==> src/rtl/idma_reg64_launcher.sv <==
// Register-bus initiator that programs the 64-bit iDMA reg frontend for one job at a time.
// Optional IDMA_LAUNCHER_IRQ_WAIT_EN: wait for irq_i between DONE polls instead of a fixed gap.
module idma_reg64_launcher #(
    parameter int unsigned AddrWidth    = 64,
    parameter int unsigned PollInterval = 16,
    parameter int unsigned TimeoutPolls = 1024
) (
    input  logic                 clk_i,
    input  logic                 rst_i,
    input  logic                 job_valid_i,
    output logic                 job_ready_o,
    input  logic [AddrWidth-1:0] job_src_i,
    input  logic [AddrWidth-1:0] job_dst_i,
    input  logic [AddrWidth-1:0] job_len_i,
    input  logic [2:0]           job_conf_i,
    output logic [5:0]           reg_req_addr_o,
    output logic                 reg_req_write_o,
    output logic [63:0]          reg_req_wdata_o,
    output logic [7:0]           reg_req_wstrb_o,
    output logic                 reg_req_valid_o,
    input  logic [63:0]          reg_rsp_rdata_i,
    input  logic                 reg_rsp_error_i,
    input  logic                 reg_rsp_ready_i,
    input  logic                 irq_i,
    output logic                 cmpl_valid_o,
    input  logic                 cmpl_ready_i,
    output logic [63:0]          cmpl_id_o,
    output logic [1:0]           cmpl_status_o
);
    typedef enum logic [3:0] {
        S_IDLE, S_WR_SRC, S_WR_DST, S_WR_LEN, S_WR_CONF, S_RD_NID, S_GAP, S_RD_DONE, S_CMPL
    } state_e;

    localparam logic [31:0] TIMEOUT = 32'(TimeoutPolls);

    state_e      state_q, state_d;
    logic [63:0] src_q, dst_q, len_q, id_q, id_d, done_diff;
    logic [2:0]  conf_q;
    logic [1:0]  status_q, status_d;
    logic [31:0] poll_q, poll_d;
    logic        retired;

`ifndef IDMA_LAUNCHER_IRQ_WAIT_EN
    logic [31:0] gap_q, gap_d;
    logic        unused_irq;
    assign unused_irq = irq_i;
`endif

    assign job_ready_o   = (state_q == S_IDLE) && !rst_i;
    assign cmpl_id_o     = id_q;
    assign cmpl_status_o = status_q;

    // Wrap-safe retirement: DONE has caught up with our ID modulo 2^64.
    assign done_diff = reg_rsp_rdata_i - id_q;
    assign retired   = !done_diff[63];

    always_comb begin
        state_d         = state_q;
        id_d            = id_q;
        status_d        = status_q;
        poll_d          = poll_q;
`ifndef IDMA_LAUNCHER_IRQ_WAIT_EN
        gap_d           = gap_q;
`endif
        reg_req_valid_o = 1'b0;
        reg_req_write_o = 1'b0;
        reg_req_addr_o  = 6'h00;
        reg_req_wdata_o = 64'h0;
        reg_req_wstrb_o = 8'h00;
        cmpl_valid_o    = 1'b0;
        unique case (state_q)
            S_IDLE: begin
                if (job_valid_i && job_ready_o) begin
                    id_d   = 64'h0;
                    poll_d = 32'h0;
                    if (job_len_i == '0) begin
                        status_d = 2'd1;
                        state_d  = S_CMPL;
                    end else begin
                        status_d = 2'd0;
                        state_d  = S_WR_SRC;
                    end
                end
            end
            S_WR_SRC, S_WR_DST, S_WR_LEN, S_WR_CONF: begin
                reg_req_valid_o = 1'b1;
                reg_req_write_o = 1'b1;
                reg_req_wstrb_o = 8'hFF;
                case (state_q)
                    S_WR_SRC: begin reg_req_addr_o = 6'h00; reg_req_wdata_o = src_q; end
                    S_WR_DST: begin reg_req_addr_o = 6'h08; reg_req_wdata_o = dst_q; end
                    S_WR_LEN: begin reg_req_addr_o = 6'h10; reg_req_wdata_o = len_q; end
                    default:  begin reg_req_addr_o = 6'h18; reg_req_wdata_o = {61'b0, conf_q}; end
                endcase
                if (reg_rsp_ready_i)
                    state_d = state_e'(state_q + 4'd1);
            end
            S_RD_NID: begin
                reg_req_valid_o = 1'b1;
                reg_req_addr_o  = 6'h28;
                if (reg_rsp_ready_i) begin
                    id_d    = reg_rsp_rdata_i;
                    state_d = S_GAP;
`ifndef IDMA_LAUNCHER_IRQ_WAIT_EN
                    gap_d   = 32'h0;
`endif
                end
            end
            S_GAP: begin
`ifdef IDMA_LAUNCHER_IRQ_WAIT_EN
                if (irq_i) begin
                    state_d = S_RD_DONE;
                end else if (TimeoutPolls != 0 && poll_q + 32'd1 >= TIMEOUT) begin
                    status_d = 2'd3;
                    state_d  = S_CMPL;
                end else begin
                    poll_d = poll_q + 32'd1;
                end
`else
                if (gap_q == 32'(PollInterval - 1)) state_d = S_RD_DONE;
                else                                 gap_d   = gap_q + 32'd1;
`endif
            end
            S_RD_DONE: begin
                reg_req_valid_o = 1'b1;
                reg_req_addr_o  = 6'h30;
                if (reg_rsp_ready_i) begin
                    if (retired) begin
                        status_d = 2'd0;
                        state_d  = S_CMPL;
                    end else begin
`ifdef IDMA_LAUNCHER_IRQ_WAIT_EN
                        state_d = S_GAP;
`else
                        gap_d = 32'h0;
                        if (TimeoutPolls != 0 && poll_q + 32'd1 == TIMEOUT) begin
                            status_d = 2'd3;
                            state_d  = S_CMPL;
                        end else begin
                            poll_d  = poll_q + 32'd1;
                            state_d = S_GAP;
                        end
`endif
                    end
                end
            end
            S_CMPL: begin
                cmpl_valid_o = 1'b1;
                if (cmpl_ready_i) state_d = S_IDLE;
            end
            default: state_d = S_IDLE;
        endcase
        // A bus error in any access aborts; the ID is whatever was latched before it.
        if (reg_req_valid_o && reg_rsp_ready_i && reg_rsp_error_i) begin
            id_d     = id_q;
            status_d = 2'd2;
            state_d  = S_CMPL;
        end
    end

    always_ff @(posedge clk_i) begin
        if (rst_i) begin
            state_q  <= S_IDLE;
            src_q    <= 64'h0;
            dst_q    <= 64'h0;
            len_q    <= 64'h0;
            conf_q   <= 3'h0;
            id_q     <= 64'h0;
            status_q <= 2'd0;
            poll_q   <= 32'h0;
        end else begin
            state_q  <= state_d;
            id_q     <= id_d;
            status_q <= status_d;
            poll_q   <= poll_d;
            if (job_valid_i && job_ready_o) begin
                src_q  <= 64'(job_src_i);
                dst_q  <= 64'(job_dst_i);
                len_q  <= 64'(job_len_i);
                conf_q <= job_conf_i;
            end
        end
    end

`ifndef IDMA_LAUNCHER_IRQ_WAIT_EN
    always_ff @(posedge clk_i) begin
        if (rst_i) gap_q <= 32'h0;
        else       gap_q <= gap_d;
    end
`endif

endmodule

==> config.mk <==
export PLATFORM = asap7
export DESIGN_NAME = idma_reg64_launcher
export DESIGN_NICKNAME = d
export VERILOG_FILES = /design/src/rtl/idma_reg64_launcher.sv
export SDC_FILE = /design/constraint.sdc
export NUM_CORES = 1
export LEC_CHECK = 0
export BUFFER_PORTS_ARGS = -buffer_cell BUFx2_ASAP7_75t_R
export CORE_MARGIN = 1
export CORE_UTILIZATION = 30
export CORNER = BC
export DETAILED_ROUTE_END_ITERATION = 6
export GPL_ROUTABILITY_DRIVEN = 0
export SYNTH_ARGS = -nofsm -noshare
export SYNTH_HDL_FRONTEND = slang
export SYNTH_SLANG_ARGS = --single-unit
==> constraint.sdc <==
# times in ps, capacitances in fF
create_clock -name clk_i -period 360 [get_ports clk_i]
set_input_delay 72 -clock clk_i [delete_from_list [all_inputs] [get_ports clk_i]]
set_output_delay 72 -clock clk_i [all_outputs]
set_load 1 [all_outputs]
### Word-level counts from Yosys, hierarchy flattened

Cells that the tools add are included.

| word-level totals | value |
|---|---|
| bits of input ports | 266 |
| output and inout port bits | 148 |
| word-level logic and storage cells | 103 |
| flip-flop bits (word level) | 329 |

| operators by class | value |
|---|---|
| eq/ne operators | 27 |
| bitwise gates (word level) | 1 |
| muxes and demuxes | 39 |
| reduce and logical (&&, ||, !) cells | 21 |
| add/sub/neg operators | 4 |

Operator list:

| cell | number |
|---|---|
| $mux W32 | 8 |
| $mux W64 | 3 |
| $pmux W64 S3 | 1 |
| $pmux W64 S2 | 1 |
| $pmux W32 S3 | 1 |
| $add A32 B1 Y32 const B | 2 |
| $logic_not A64 Y1 | 1 |
| $pmux W32 S2 | 1 |
| $sub A64 B64 Y64 | 1 |
| $mux W4 | 10 |
| $eq A32 B11 Y1 const B | 1 |
| $eq A32 B4 Y1 const B | 1 |
| $pmux W4 S6 | 1 |
| $ne A3 B3 Y1 const B | 6 |
| $pmux W6 S3 | 1 |
| $eq A4 B3 Y1 const B | 4 |
| $ne A2 B2 Y1 const B | 8 |
| $pmux W5 S3 | 1 |
| $reduce_and A4 Y1 | 3 |
| $reduce_and A6 Y1 | 2 |
| $mux W2 | 5 |
| $reduce_and A5 Y1 | 2 |
| $eq A4 B2 Y1 const B | 2 |
| $mux W8 | 1 |
| 17 further kinds | 25 |

### Longest topological paths before layout

Gate-level depths: netlist of run 1.

| depth | value |
|---|---|
| word-level depth | 7 |
| depth in mapped cells | 14 |
| depth with buffers taken out | 10 |

### Worst setup path before layout of run 1

OpenSTA, ideal clock, no wires.

| timing | value |
|---|---|
| path kind | input to register |
| start | input reg_rsp_rdata_i[62] |
| end | register gap_q[0] |
| buffers on the path | 3 |
| arrival time | 370.9 ps |
| required time | 345.0 ps |
| library setup time | 15.0 ps |
| cell stages on the path | 13 |
| slack | -25.9 ps |
| cell sequence | XOR2x2 > AND5x1 > AND3x1 > AND5x1 > NAND2x1 > OR3x1 > OA211x2 > BUFx2 > AO221x1 > BUFx2 > BUFx2 > XOR2x2 > AND2x2 |

| between the ends | value |
|---|---|
| word-level cells in the longest chain between the ends | 3 |

RTL lines:

| item | RTL line | RTL |
|---|---|---|
| from (decl) | 21 | `input logic [63:0] reg_rsp_rdata_i,` |
| $sub A64 B64 Y64 | 54 | `assign done_diff = reg_rsp_rdata_i - id_q;` |
| $ne A2 B2 Y1 (no source line) | -- |  |
| $reduce_and A5 Y1 (no source line) | -- |  |
| to (signal assigned) | 188 | `else gap_q <= gap_d;` |
| to (decl) | 44 | `logic [31:0] gap_q, gap_d;` |

No other way between the ends.
A chain may end at the register's enable or synchronous reset.

### Worst setup path after layout of run 1

| timing | value |
|---|---|
| start | register poll_q[2] |
| end | register poll_q[13] |

| between the ends | value |
|---|---|
| word-level cells in the longest chain between the ends | 5 |
| elaborated cells between the ends (all ways) | 8 |
| those cells by class | add/sub (1); eq/ne (2); mux (4); reduce/logical (1) |

RTL lines:

| item | RTL line | RTL |
|---|---|---|
| from (decl) | 40 | `logic [31:0] poll_q, poll_d;` |
| from (signal assigned) | 175 | `poll_q <= poll_d;` |
| $add A32 B1 Y32 * | 136, 140 |  |
| branches (longest 4 deep; another with $eq A32 B11 Y1) | -- |  |

Mark *: on every way between the ends. The select of a mux whose other input is x is not followed.

==> impl_results.md, run 1 <==
- Status: finished, final reports clean
- MaxCap Viol Count: 0
- M4 WL post-DR: 554 um
- Post-Synthesis Cells: 1843
- Drt first pass iters: 4
- Clk buf depth: 3
- Tcrit/Tclk final: 97.5%
- RSZ-0062 raised after global routing: no
- Number of global-route vias before repair: 18200
- WL M2: 2.68 mm
- CP arrival: 407 ps
- Unique cell type count in the Yosys netlist: 46
- Die H: 30.8 um
- Core area: 822 um2
- Antenna Cells: 0
- Min-delay worst type: in2reg
- Crit path kind: reg2reg
- Worst-path maximum fanout: 8
- Synthesized area: 249 um2
- Worst VDD drop: 5.33 mV
- Crit end category: flip-flop
- Most frequent cells in the layout: 408 x BUFx2, 325 x DFFHQNx1, 273 x OA21x2
- Total CTS buffers: 20
- Layout cell share with drive strength beyond 1: 50.0%
- Fmax: 2850 MHz
- Routed vias: 19400
- GRT overflow: 0
- Seq/Total Area, Yosys: 38.6%
- CP max stage cell: OR5x1
- Rows: 106
- Detailed Place HPWL: 5.03 mm
- WHS: 10.8 ps
- Synthesis-stage register bit count: 329
- Largest net degree at the start of global routing: 89
- GRT Overall Usage: 8.08%
- # IOs: 414
- DRC: 0
- Final Cell Area: 300 um2
- Number of port buffers: 409
- Post-synthesis to final-layout area growth: 20.6%
- Root Buffer: BUFx8
- Max-Slew Margin vs Limit: 22.4%
- Wire per inst: 2.59 um
- CTS H-tree lvls: 1
- Yosys warns: 1
- Syn_area_per_cell: 0.135 um2
- Routed wl M3: 2.97 mm
- Final Skew: 8.81 ps
- Worst skew pair latency: 72 ps
- Setup crit start kind: flip-flop
- Worst-path clk slew: 18 ps
- Sink Count: 329
- Global-route wire length before repair: 9.97 mm
- Leak pwr: 193 nW
- Final #Nets: 2542
- Slowest stage delay, CP: 42 ps
- Commonest non-fill, non-tap cell in the layout: BUFx2
- Initial Util: 30.2%
- Initial DRC Count: 356
- Die area: 948 um2
- Antenna violation net count after detailed routing: 0
- Worst-Margin Slew: 248 ps
- Dpl cell area: 290 um2
- Total chip power: 5.11 mW
- TritonCTS clock tree: built
- P per Cell Area: 17100 nW/um2
- Fin. Hold Viols: 0
- Die Span X: 30.8 um
- Buf+Inv Stages, Crit Path: 4
- DRT Wirelength: 6.62 mm
- Top cell family by delay on the critical path: simple AND/OR/NAND/NOR gates
- Tmin final: 351 ps
- Fillers: 3813
- Routed vias/inst: 7.61
- Req. time, crit path: 416 ps
- Final setup fails: 0
- Worst path cell trace: OR5x1 -> OR3x2 -> BUFx6f -> OR4x1 -> OA21x2 -> OA211x2 -> AND5x1 -> BUFx3 -> OR5x1 -> BUFx6f -> BUFx3 -> OAI22x1
- Final slew viol count: 0
-- worst paths after layout --
kind           endpoint  cells after the start           from  slack, ps
max          poll_q[13]                     12      poll_q[2]          9
min           dst_q[42]                      2  job_dst_i[42]         11
max reg2reg  poll_q[13]                     12      poll_q[2]          9
min reg2reg   gap_q[22]                      1      gap_q[22]         39
-- sequential cells by signal (all words and copies together) (netlist names) --
name           count
state_q            4
cmpl_id_o         64
gap_q             32
cmpl_status_o      2
dst_q             64
poll_q            32
len_q             64
src_q             64
conf_q             3
-- synth_stat cells (all sizes together) --
cell type / number / share of area, %
AND2: 24 / 0.84
AND3: 84 / 3.0
AND4: 15 / 0.62
AND5: 8 / 0.38
AO21: 28 / 0.99
AO211: 1 / 0.094
AO22: 18 / 0.95
AO221: 14 / 0.82
AO222: 1 / 0.070
AO32: 5 / 0.23
AOI21: 18 / 0.84
AOI211: 4 / 0.28
AOI22: 2 / 0.12
AOI221: 3 / 0.25
BUF: 162 / 4.9
DFFHQN: 329 / 39
INV: 169 / 3.0
MAJ: 5 / 0.26
NAND2: 26 / 0.94
NAND3: 4 / 0.26
NOR2: 82 / 2.9
NOR3: 6 / 0.39
OA21: 273 / 11
OA211: 58 / 2.7
OA22: 3 / 0.18
OA222: 61 / 4.3
OA31: 3 / 0.26
OAI21: 246 / 12
OAI22: 15 / 0.88
OR2: 27 / 1.0
OR3: 39 / 1.5
OR4: 44 / 1.8
OR5: 15 / 0.70
TIELO: 1 / 0.018
XNOR2: 15 / 0.97
XOR2: 35 / 2.3
-- worst reg2reg max path, delay by kind of cell, from the launching register on --
kind,cells,stage delay [ps]
and+or+nand+nor,5,170
DFF,1,42
buffers and inverters,4,73
AOI/OAI and AO/OA,3,53
-- per-layer routing --
layer  vias to the layer above  global-route usage, %  share of wire [%]
M1                        7484                      -                  -
M2                       10600                   18.8                 40
M4                         317                   2.36                8.4
M6                           0                  0.117               0.15
M5                           8                   3.17                6.1
M3                        1019                   15.2                 45
M7                           -                      0                  0
-- final cells by class --
type / instances / area, um2 / share of cell area [%]
clock buffer: 27 / 7.55 / 2.52
clock inverter: 9 / 2.04 / 0.681
inverter: 169 / 7.42 / 2.47
multi-input combinational: 1182 / 134 / 44.6
sequential: 329 / 96.0 / 32.0
tap: 266 / 7.76 / 2.59
tie: 3 / 0.131 / 0.0438
timing repair buffer: 571 / 45.3 / 15.1
-- what timing repair did --
action	in CTS	in global routing
pin swaps	0	33
setup endpoints to repair	56	79
setup buffers	0	3
endpoints found under the hold margin	0	0
hold buffers	0	0
resized for setup	5	7
-- logic make-up (layout without fill, tap and decap cells) --
kind of cell / count (synthesis) / in the layout / synth area share [%]
AND/OR/NAND/NOR: 374 / 374 / 14.3
buffers and inverters: 331 / 776 / 7.84
adder cells (fa/ha/maj): 5 / 5 / 0.264
other: 1 / 3 / 0.0176
XOR/XNOR: 50 / 50 / 3.23
AO/OA/AOI/OAI: 753 / 753 / 35.7
flip-flops: 329 / 329 / 38.6
-- metrics by stage --
step	util, %	TNS [ps]	cells	setup slack, ps
floorplan	-	-32.8	1845	-3.46
global placement	35.2	-1446	2517	-32.6
detailed placement	35.2	-1555	2517	-35.0
CTS	36.4	0	2553	0.800
global route	36.5	0	2556	0.428
finish	36.5	0	2556	8.94
-- report_power, final --
group | internal [mW] | leakage [nW] | switching [mW]
Combinational | 0.878 | 131 | 0.796
Sequential | 2.00 | 53.5 | 0.271
Clock | 0.613 | 8.37 | 0.559
Note: power is estimated with default switching activity, not from simulation.
==> run 2, diff against run 1 <==
CELL_PAD_IN_SITES_DETAIL_PLACEMENT = 0   (was default)
CELL_PAD_IN_SITES_GLOBAL_PLACEMENT = 1   (was default)
PLACE_DENSITY_LB_ADDON = 0.1   (was default)
clock period = 446 ps   (was 360 ps; I/O delays follow)
==> run 2 against run 1 <==
Against the previous run:
- register-to-register slack improved by 34 ps
- combinational power shrank 19%
- cell count decreased by 5.0%
- count of clock-buffer cells in the layout rose by 3
- flip-flop and latch count is the same
- critical path type is now reg2out
- critical endpoint is now reg_req_wdata_o[56]
- largest cell class unchanged
- largest power group unchanged
==> impl_results.md, run 2 (same netlist as run 1, synthesis figures left out) <==
- Min-delay worst type: in2reg
- Fmax: 2340 MHz
- Wire per inst: 2.79 um (+7.9%)
- MaxCap Viol Count: 0 (unchanged)
- Die H: 30.8 um (unchanged)
- CP arrival: 337 ps (-70 ps)
- Tcrit/Tclk final: 95.6%
- Die Span X: 30.8 um (unchanged)
- Global-route wire length before repair: 10.1 mm (+1.3%)
- Routed vias: 18700 (-3.7%)
- DRC: 0 (unchanged)
- Req. time, crit path: 357 ps (-59 ps)
- Antenna violation net count after detailed routing: 0 (unchanged)
- Number of global-route vias before repair: 17400 (-4.5%)
- Worst skew pair latency: 71 ps (about the same)
- Worst path cell trace: NAND2x1 -> OR3x2 -> BUFx6f -> OA222x2 -> INVx1 -> BUFx2
- Sink Count: 329 (unchanged)
- Rows: 106 (unchanged)
- P per Cell Area: 14400 nW/um2 (-16%)
- Final #Nets: 2414 (-5.0%)
- Slowest stage delay, CP: 56 ps (+14 ps)
- Most frequent cells in the layout: 410 x BUFx2, 328 x DFFHQNx1, 273 x OA21x2
- GRT overflow: 0 (unchanged)
- Dpl cell area: 278 um2 (-4.1%)
- Status: finished, final reports clean
- Total chip power: 4.12 mW (-19%)
- Clk buf depth: 3 (unchanged)
- Tmin final: 427 ps
- Worst VDD drop: 4.55 mV (-15%)
- Commonest non-fill, non-tap cell in the layout: BUFx2
- Detailed Place HPWL: 4.93 mm (-2.0%)
- Final Skew: 8.04 ps (-0.766 ps)
- Post-synthesis to final-layout area growth: 15.3%
- Root Buffer: BUFx8
- Die area: 948 um2 (unchanged)
- Antenna Cells: 0 (unchanged)
- Fin. Hold Viols: 0 (unchanged)
- Drt first pass iters: 4 (unchanged)
- # IOs: 414 (unchanged)
- Routed vias/inst: 7.71 (+1.3%)
- CTS H-tree lvls: 1 (unchanged)
- Largest net degree at the start of global routing: 120 (+35%)
- DRT Wirelength: 6.79 mm (+2.5%)
- Initial Util: 30.2% (unchanged)
- CP max stage cell: DFFHQNx1
- Final setup fails: 0 (unchanged)
- Core area: 822 um2 (unchanged)
- Number of port buffers: 409 (unchanged)
- Worst-Margin Slew: 236 ps (-12.4 ps)
- Layout cell share with drive strength beyond 1: 46.6% (-3.3 points)
- Total CTS buffers: 21 (+5.0%)
- Sum of negative setup slack: 0 ps (unchanged)
- Crit path kind: reg2out
- Final Cell Area: 287 um2 (-4.4%)
- TritonCTS clock tree: built
- Leak pwr: 177 nW (-8.5%)
- Worst-path clk slew: 17 ps (about the same)
- Crit end category: output port
- Initial DRC Count: 425 (+19%)
- GRT Overall Usage: 8.31% (+0.24 points)
- Max-Slew Margin vs Limit: 26.2% (+3.9 points)
- Final slew viol count: 0 (unchanged)
- Worst-path maximum fanout: 48 (+40)
- Setup crit start kind: flip-flop
run 2: cell count changes in the layout (fill, tap and decap cells not counted), moves of 3 or more:
| cell | delta |
|---|---|
| CKINVDCx5p33 | -4 |
| INVx3 | +5 |
| DFFHQNx2 | -3 |
| BUFx3 | -118 |
| DFFHQNx1 | +3 |
| BUFx6f | -9 |
run 2: report_power, final:
part / total [mW] / switching (mW) / leakage [nW] / internal (mW)
Clock: 0.947 / 0.437 / 8.33 / 0.511
Combinational: 1.35 / 0.630 / 115 / 0.716
Sequential: 1.83 / 0.218 / 53.4 / 1.61
run 2: metal layers:
layer	part of all wire, %	up-vias	routed length [um]	global-route usage [%]
M4	9.8	232	663	3.76
M7	0	-	0	0
M6	0	0	0	0
M3	42	897	2860	14.7
M5	4.8	6	325	2.61
M1	-	7228	-	-
M2	43	10400	2930	19.9
run 2: repair_timing:
item                       4_1_cts  5_1_grt
hold buffers                     0        0
setup buffers                    0        3
gates resized for setup          0        1
setup endpoints to repair        0       37
run 2: final cells by class:
| class | instances | area (um2) |
|---|---|---|
| fillers | 4028 | 536 |
| multi-input cells | 1182 | 133 |
| clock inverters | 7 | 0.758 |
| well taps | 266 | 7.76 |
| repair buffers | 442 | 33.4 |
| inverters | 169 | 7.41 |
| tie cells | 3 | 0.131 |
| flip-flops and latches | 329 | 96.0 |
| clock buffers | 30 | 8.02 |
run 2: final timing paths:
| check | start | end | slack (ps) | cells after the start |
|---|---|---|---|---|
| worst min-delay path | job_dst_i[25] | dst_q[25] | 32 | 2 |
| worst max-delay path | state_q[2] | reg_req_wdata_o[56] | 19 | 6 |
| worst max register to register | poll_q[11] | poll_q[29] | 43 | 11 |
| worst min register to register | gap_q[22] | gap_q[22] | 39 | 1 |
run 2: worst max-delay path, delay by kind of cell, from the launching register on:
kind	cells	cell delay, ps
and+or+nand+nor	2	68
DFF	1	56
buffers and inverters	3	51
AOI/OAI and AO/OA	1	47
run 2: per-stage QoR:
stage / cells / utilization (%) / hold WS (ps) / setup slack, ps
3_5_place_dp: 2388 / 33.8 / 38.9 / 23.2
4_1_cts: 2425 / 34.8 / 24.8 / 7.83
2_1_floorplan: 1845 / - / 37.3 / 42.9
5_1_grt: 2428 / 34.9 / 25.5 / -1.90
6_report: 2428 / 34.9 / 32.1 / 19.5
3_3_place_gp: 2388 / 33.8 / 38.6 / 23.8
